`config.mk`:
```
export PLATFORM = asap7
export DESIGN_NAME = tour_cmd_sequencer
export DESIGN_NICKNAME = d
export VERILOG_FILES = /design/src/rtl/tour_cmd_sequencer.sv
export SDC_FILE = /design/constraint.sdc
export NUM_CORES = 1
export LEC_CHECK = 0
export BUFFER_PORTS_ARGS = -buffer_cell BUFx2_ASAP7_75t_R
export CAP_MARGIN = 10
export CORE_UTILIZATION = 63
export CORNER = BC
export CTS_CLUSTER_DIAMETER = 8
export DETAILED_ROUTE_END_ITERATION = 8
export PLACE_DENSITY = 0.82
export SLEW_MARGIN = 20
export SYNTH_ARGS = -nofsm -noshare
export SYNTH_HDL_FRONTEND = slang
export SYNTH_SLANG_ARGS = --single-unit
export TNS_END_PERCENT = 100
```
`constraint.sdc`:
```
# times in ps, capacitances in fF
create_clock -name clk -period 310 [get_ports clk]
set_clock_uncertainty 10 [all_clocks]
set_input_delay 15.5 -clock clk [delete_from_list [all_inputs] [get_ports clk]]
set_output_delay 15.5 -clock clk [all_outputs]
set_load 1 [all_outputs]
```
`src/rtl/tour_cmd_sequencer.sv`:
```
// Host-side command player for RemoteComm: plays a loaded list of 16-bit Knight
// commands one at a time and checks each response byte against the positive ack.
module tour_cmd_sequencer #(
   parameter int          DEPTH      = 32,
   parameter logic [7:0]  ACK_VAL    = 8'hA5,
   parameter logic [23:0] TMO_CYCLES = 24'd10_000_000
) (
   input  logic                     clk,
   input  logic                     rst,
   input  logic                     wr_en,
   input  logic [15:0]              wr_data,
   input  logic                     clr_list,
   input  logic                     start,
   input  logic                     abort,
   output logic [15:0]              cmd,
   output logic                     snd_cmd,
   input  logic                     cmd_snt,
   input  logic                     resp_rdy,
   input  logic [7:0]               resp,
   output logic                     busy,
   output logic                     done,
   output logic                     err,
   output logic [1:0]               err_code,
   output logic [$clog2(DEPTH)-1:0] err_idx,
   output logic [7:0]               bad_resp,
   output logic [$clog2(DEPTH):0]   list_len
);
   localparam int          IW   = $clog2(DEPTH);
   localparam logic [IW:0] FULL = (IW+1)'(DEPTH);

   typedef enum logic [2:0] {
      S_IDLE, S_LOAD, S_SEND, S_WAIT_SNT, S_WAIT_RESP, S_DONE, S_ERR
   } state_t;

   state_t        state, state_n;
   logic [15:0]   mem [DEPTH];
   logic [IW-1:0] idx;
   logic [23:0]   cnt;

   logic          mem_we, len_clr, play, nxt, ld_cmd, cnt_clr, fail;
   logic [1:0]    fail_code;
   logic          last_slot;

   assign last_slot = ({1'b0, idx} == (list_len - 1'b1));

   always_comb begin
      state_n   = state;
      mem_we    = 1'b0;
      len_clr   = 1'b0;
      play      = 1'b0;
      nxt       = 1'b0;
      ld_cmd    = 1'b0;
      cnt_clr   = 1'b0;
      fail      = 1'b0;
      fail_code = 2'd0;
      case (state)
         S_IDLE, S_DONE, S_ERR: begin
            // start beats clr_list beats wr_en; loading only while IDLE
            if (start) begin
               play    = 1'b1;
               state_n = (list_len == '0) ? S_DONE : S_LOAD;
            end else if (clr_list) begin
               len_clr = 1'b1;
               state_n = S_IDLE;
            end else if (wr_en && state == S_IDLE && list_len != FULL) begin
               mem_we = 1'b1;
            end
         end
         S_LOAD: begin
            ld_cmd  = 1'b1;
            state_n = S_SEND;
         end
         S_SEND: begin
            if (abort) begin
               fail      = 1'b1;
               fail_code = 2'd3;
            end else begin
               state_n = S_WAIT_SNT;
            end
         end
         S_WAIT_SNT: begin
            if (abort) begin
               fail      = 1'b1;
               fail_code = 2'd3;
            end else if (cmd_snt) begin
               cnt_clr = 1'b1;
               state_n = S_WAIT_RESP;
            end
         end
         S_WAIT_RESP: begin
            // a response on the limit cycle still counts as a response
            if (abort) begin
               fail      = 1'b1;
               fail_code = 2'd3;
            end else if (resp_rdy) begin
               if (resp == ACK_VAL) begin
                  if (last_slot) begin
                     state_n = S_DONE;
                  end else begin
                     nxt     = 1'b1;
                     state_n = S_LOAD;
                  end
               end else begin
                  fail      = 1'b1;
                  fail_code = 2'd1;
               end
            end else if (cnt == TMO_CYCLES - 24'd1) begin
               fail      = 1'b1;
               fail_code = 2'd2;
            end
         end
         default: state_n = S_IDLE;
      endcase
      if (fail) state_n = S_ERR;
   end

   always_ff @(posedge clk) begin
      if (rst) begin
         state    <= S_IDLE;
         cmd      <= '0;
         idx      <= '0;
         cnt      <= '0;
         err_code <= '0;
         err_idx  <= '0;
         bad_resp <= '0;
         list_len <= '0;
      end else begin
         state <= state_n;
         if (mem_we)  list_len <= list_len + 1'b1;
         if (len_clr) begin
            list_len <= '0;
            err_code <= '0;
         end
         if (play) begin
            idx      <= '0;
            err_code <= '0;
         end
         if (nxt)    idx <= idx + 1'b1;
         if (ld_cmd) cmd <= mem[idx];
         if (cnt_clr)                    cnt <= '0;
         else if (state == S_WAIT_RESP)  cnt <= cnt + 24'd1;
         if (fail) begin
            err_code <= fail_code;
            err_idx  <= idx;
            if (fail_code == 2'd1) bad_resp <= resp;
         end
      end
   end

   // storage is deliberately left out of reset so it can map onto RAM
   always_ff @(posedge clk) begin
      if (mem_we && !rst) mem[list_len[IW-1:0]] <= wr_data;
   end

   assign snd_cmd = (state == S_SEND);
   assign busy    = (state == S_LOAD) || (state == S_SEND) ||
                    (state == S_WAIT_SNT) || (state == S_WAIT_RESP);
   assign done    = (state == S_DONE);
   assign err     = (state == S_ERR);

endmodule

```
==> flow_summary.ini <==
[floorplan]
die_w_um = 26.92
dieArea_um2 = 724.5
rows = 91
die_h_um = 26.92
initial_core_util_pct = 64.08
ios = 73
core_area_um2 = 610.3

[logic_synthesis]
synth.avg_cell_area_um2 = 0.1301
netlist.area_leader.share_pct = 43.32
ys_ff_latch = 581
synth_top_area_cell = DFFHQNx1
yosysSeqAreaShare_pct = 43.32
synth_ff_type = DFFHQNx1
synthArstFlopShare_pct = 0
synth_fp_nets = 3038
syn_area_um2 = 391.1
synthCells = 3006
ys_types = 41
ys.warnings.count = 1
synthTopCellsByArea = DFFHQNx1, AO21x1, NAND2x1, OA21x2, AND2x2

[clock_tree]
cts_sinks = 581
cts_tree = built
cts_buffers = 34
clock_path_buffers = 3
clock_latency_ps = 72
path_clk_slew_ps = 15
htreeDepth = 2
clock-root-buffer = BUFx8

[routing]
routed_wl_mm = 8.740
wl_per_cell_um = 2.673
vias_per_cell = 8.300
firstDrtPassIters = 4
ant_nets = 0
vias = 27141
drc = 0
drt_iter0_drc = 734

[worst_hold_path]
holdPathStages = 3
worstHoldStart = wr_data[12]
hp-class = input port to flop

[worst_setup_path]
crit_buf_inv = 1
endpoint_kind = flop
slowest_delay_ps = 61
crit_fanout = 110
cp_cell_sequence = BUFx24 > AND2x2 > AO21x1 > AO22x1 > OA33x2 > AO21x1 > AOI21x1
crit_top_cell = AO21x1
path_delay_family = compound AO/OA/AOI/OAI gates
required_ps = 357
cp-start-kind = flop
cp_slowest_cell = DFFHQNx3
critPathArrivalTime_ps = 361
startpoint = idx[0]
crit_type = flop to flop
reg2regPathDepth = 7
r2r-start = idx[0]
path_depth = 7

[sta]
fin_tns_setup_ps = -6.012
post-route-period-util_pct = 101.4
holdWs_ps = 3.826
rsz0062_at_grt = false
maxSlewViolCount = 0
worst_slack_ps = -4.185
fin_crit_ps = 314.2
finalSetupViolCount = 2
slew_headroom_pct = 41.21
fmax_mhz = 3183
worst_slew_pin_slew_ps = 188.1
hold_viol = 0

[power_and_ir_drop]
ir_drop_mv = 6.379
leakage_nw = 304.9
powerDensity_nw_per_um2 = 15380
power_mw = 6.418

[placed_design]
dp_hpwl_mm = 5.412
gp_congestion = 0.5748
placedCellCount = 3092
io_buffers = 72

[grt]
grt_pass1_vias = 24318
grt_start_max_net_pins = 111
grt.overflow.total = 0
grt_util_all_layers_pct = 14.07
grt_pass1_wl_mm = 13.23

[cells_and_area]
final_nets = 3094
final_cell_count_no_fill = 3270
drive_gt1_share_pct = 35.01
diodes = 0
area_growth_pct = 6.729

[outcome]
violations = negative setup slack
status = finished, violations left

[run]
drv_cap = 0
[worst paths after layout]
path	endpoint	slack (ps)
worst max-delay path	cmd[1]	-4
worst min-delay path	mem[19][12]	4
worst max register to register	cmd[1]	-4
worst min register to register	mem[16][5]	34
[through the flow]
step / setup slack, ps / cell area [um2] / utilization (%)
3_3_place_gp: 29.06 / 392.5 / 64.31
2_1_floorplan: 56.18 / 391.1 / -
3_5_place_dp: 28.17 / 392.5 / 64.31
5_1_grt: 14.21 / 417.4 / 68.39
6_report: -4.185 / 417.4 / 68.39
4_1_cts: 25.86 / 417.3 / 68.37
[kinds of logic after synthesis]
group / share of synthesized area [%]
AND/OR/NAND/NOR: 23.39
AO/OA/AOI/OAI: 26.17
XOR/XNOR: 0.8201
flip-flops: 43.32
buffers and inverters: 6.304
[state kept, by name, indices dropped and copies added, names as in the netlist]
signal	count
idx	5
bad_resp	8
err_code	2
cnt	24
list_len	6
cmd	16
err_idx	5
mem	512
state	3
[routing by layer]
| layer | global-route usage [%] | wire length (um) |
|---|---|---|
| M2 | 33.93 | 3135 |
| M3 | 29.67 | 4349 |
| M4 | 2.494 | 1079 |
| M5 | 2.205 | 171 |
| M6 | 0 | 5 |
| M7 | 0 | 0 |
[power by group]
group	internal, mW	switching (mW)
Clock	1.27	1.11
Combinational	0.497	0.447
Sequential	3.03	0.0700
Total	4.79	1.62
[worst reg2reg max path, stage delays in order, from the launching register on]
cell,delay [ps]
DFFHQNx3,61
BUFx24,37
AND2x2,102
AO21x1,16
AO22x1,19
OA33x2,28
AO21x1,19
AOI21x1,8
[repair_timing]
| action | in CTS | in global routing |
|---|---|---|
| hold endpoints to repair | 557 | 3 |
| gates resized for setup | 0 | 0 |
| hold buffers | 114 | 2 |
| setup buffers | 0 | 0 |
[synthesized netlist by cell type (all sizes together) (2+ instances only)]
library cell / count
AND2: 231
AND3: 36
AND4: 14
AND5: 5
AO21: 429
AO22: 86
AO221: 5
AO33: 6
AOI21: 17
AOI22: 9
BUF: 266
DFFHQN: 581
INV: 110
NAND2: 418
NAND3: 2
NOR2: 219
NOR3: 2
OA21: 339
OA211: 68
OA33: 20
OAI21: 23
OR2: 24
OR3: 48
OR4: 21
OR5: 4
XNOR2: 11
XOR2: 9
[cell usage in the layout, fill, tap and decap left out, types with 86 or more instances in the layout]
cell,n
AND2x2,231
AO21x1,429
AO22x1,86
BUFx2,188
DFFHQNx1,579
INVx1,108
NAND2x1,417
NOR2x1,219
OA21x2,339
[layout make-up]
cell class	instances	area, um2
clock buffers	45	13.30
clock inverters	17	3.149
fillers	2964	192.9
inverters	110	4.855
multi-input cells	2049	197.0
flip-flops and latches	581	169.5
well taps	182	5.307
repair buffers	286	24.32
(Power assumes the default switching activity.)
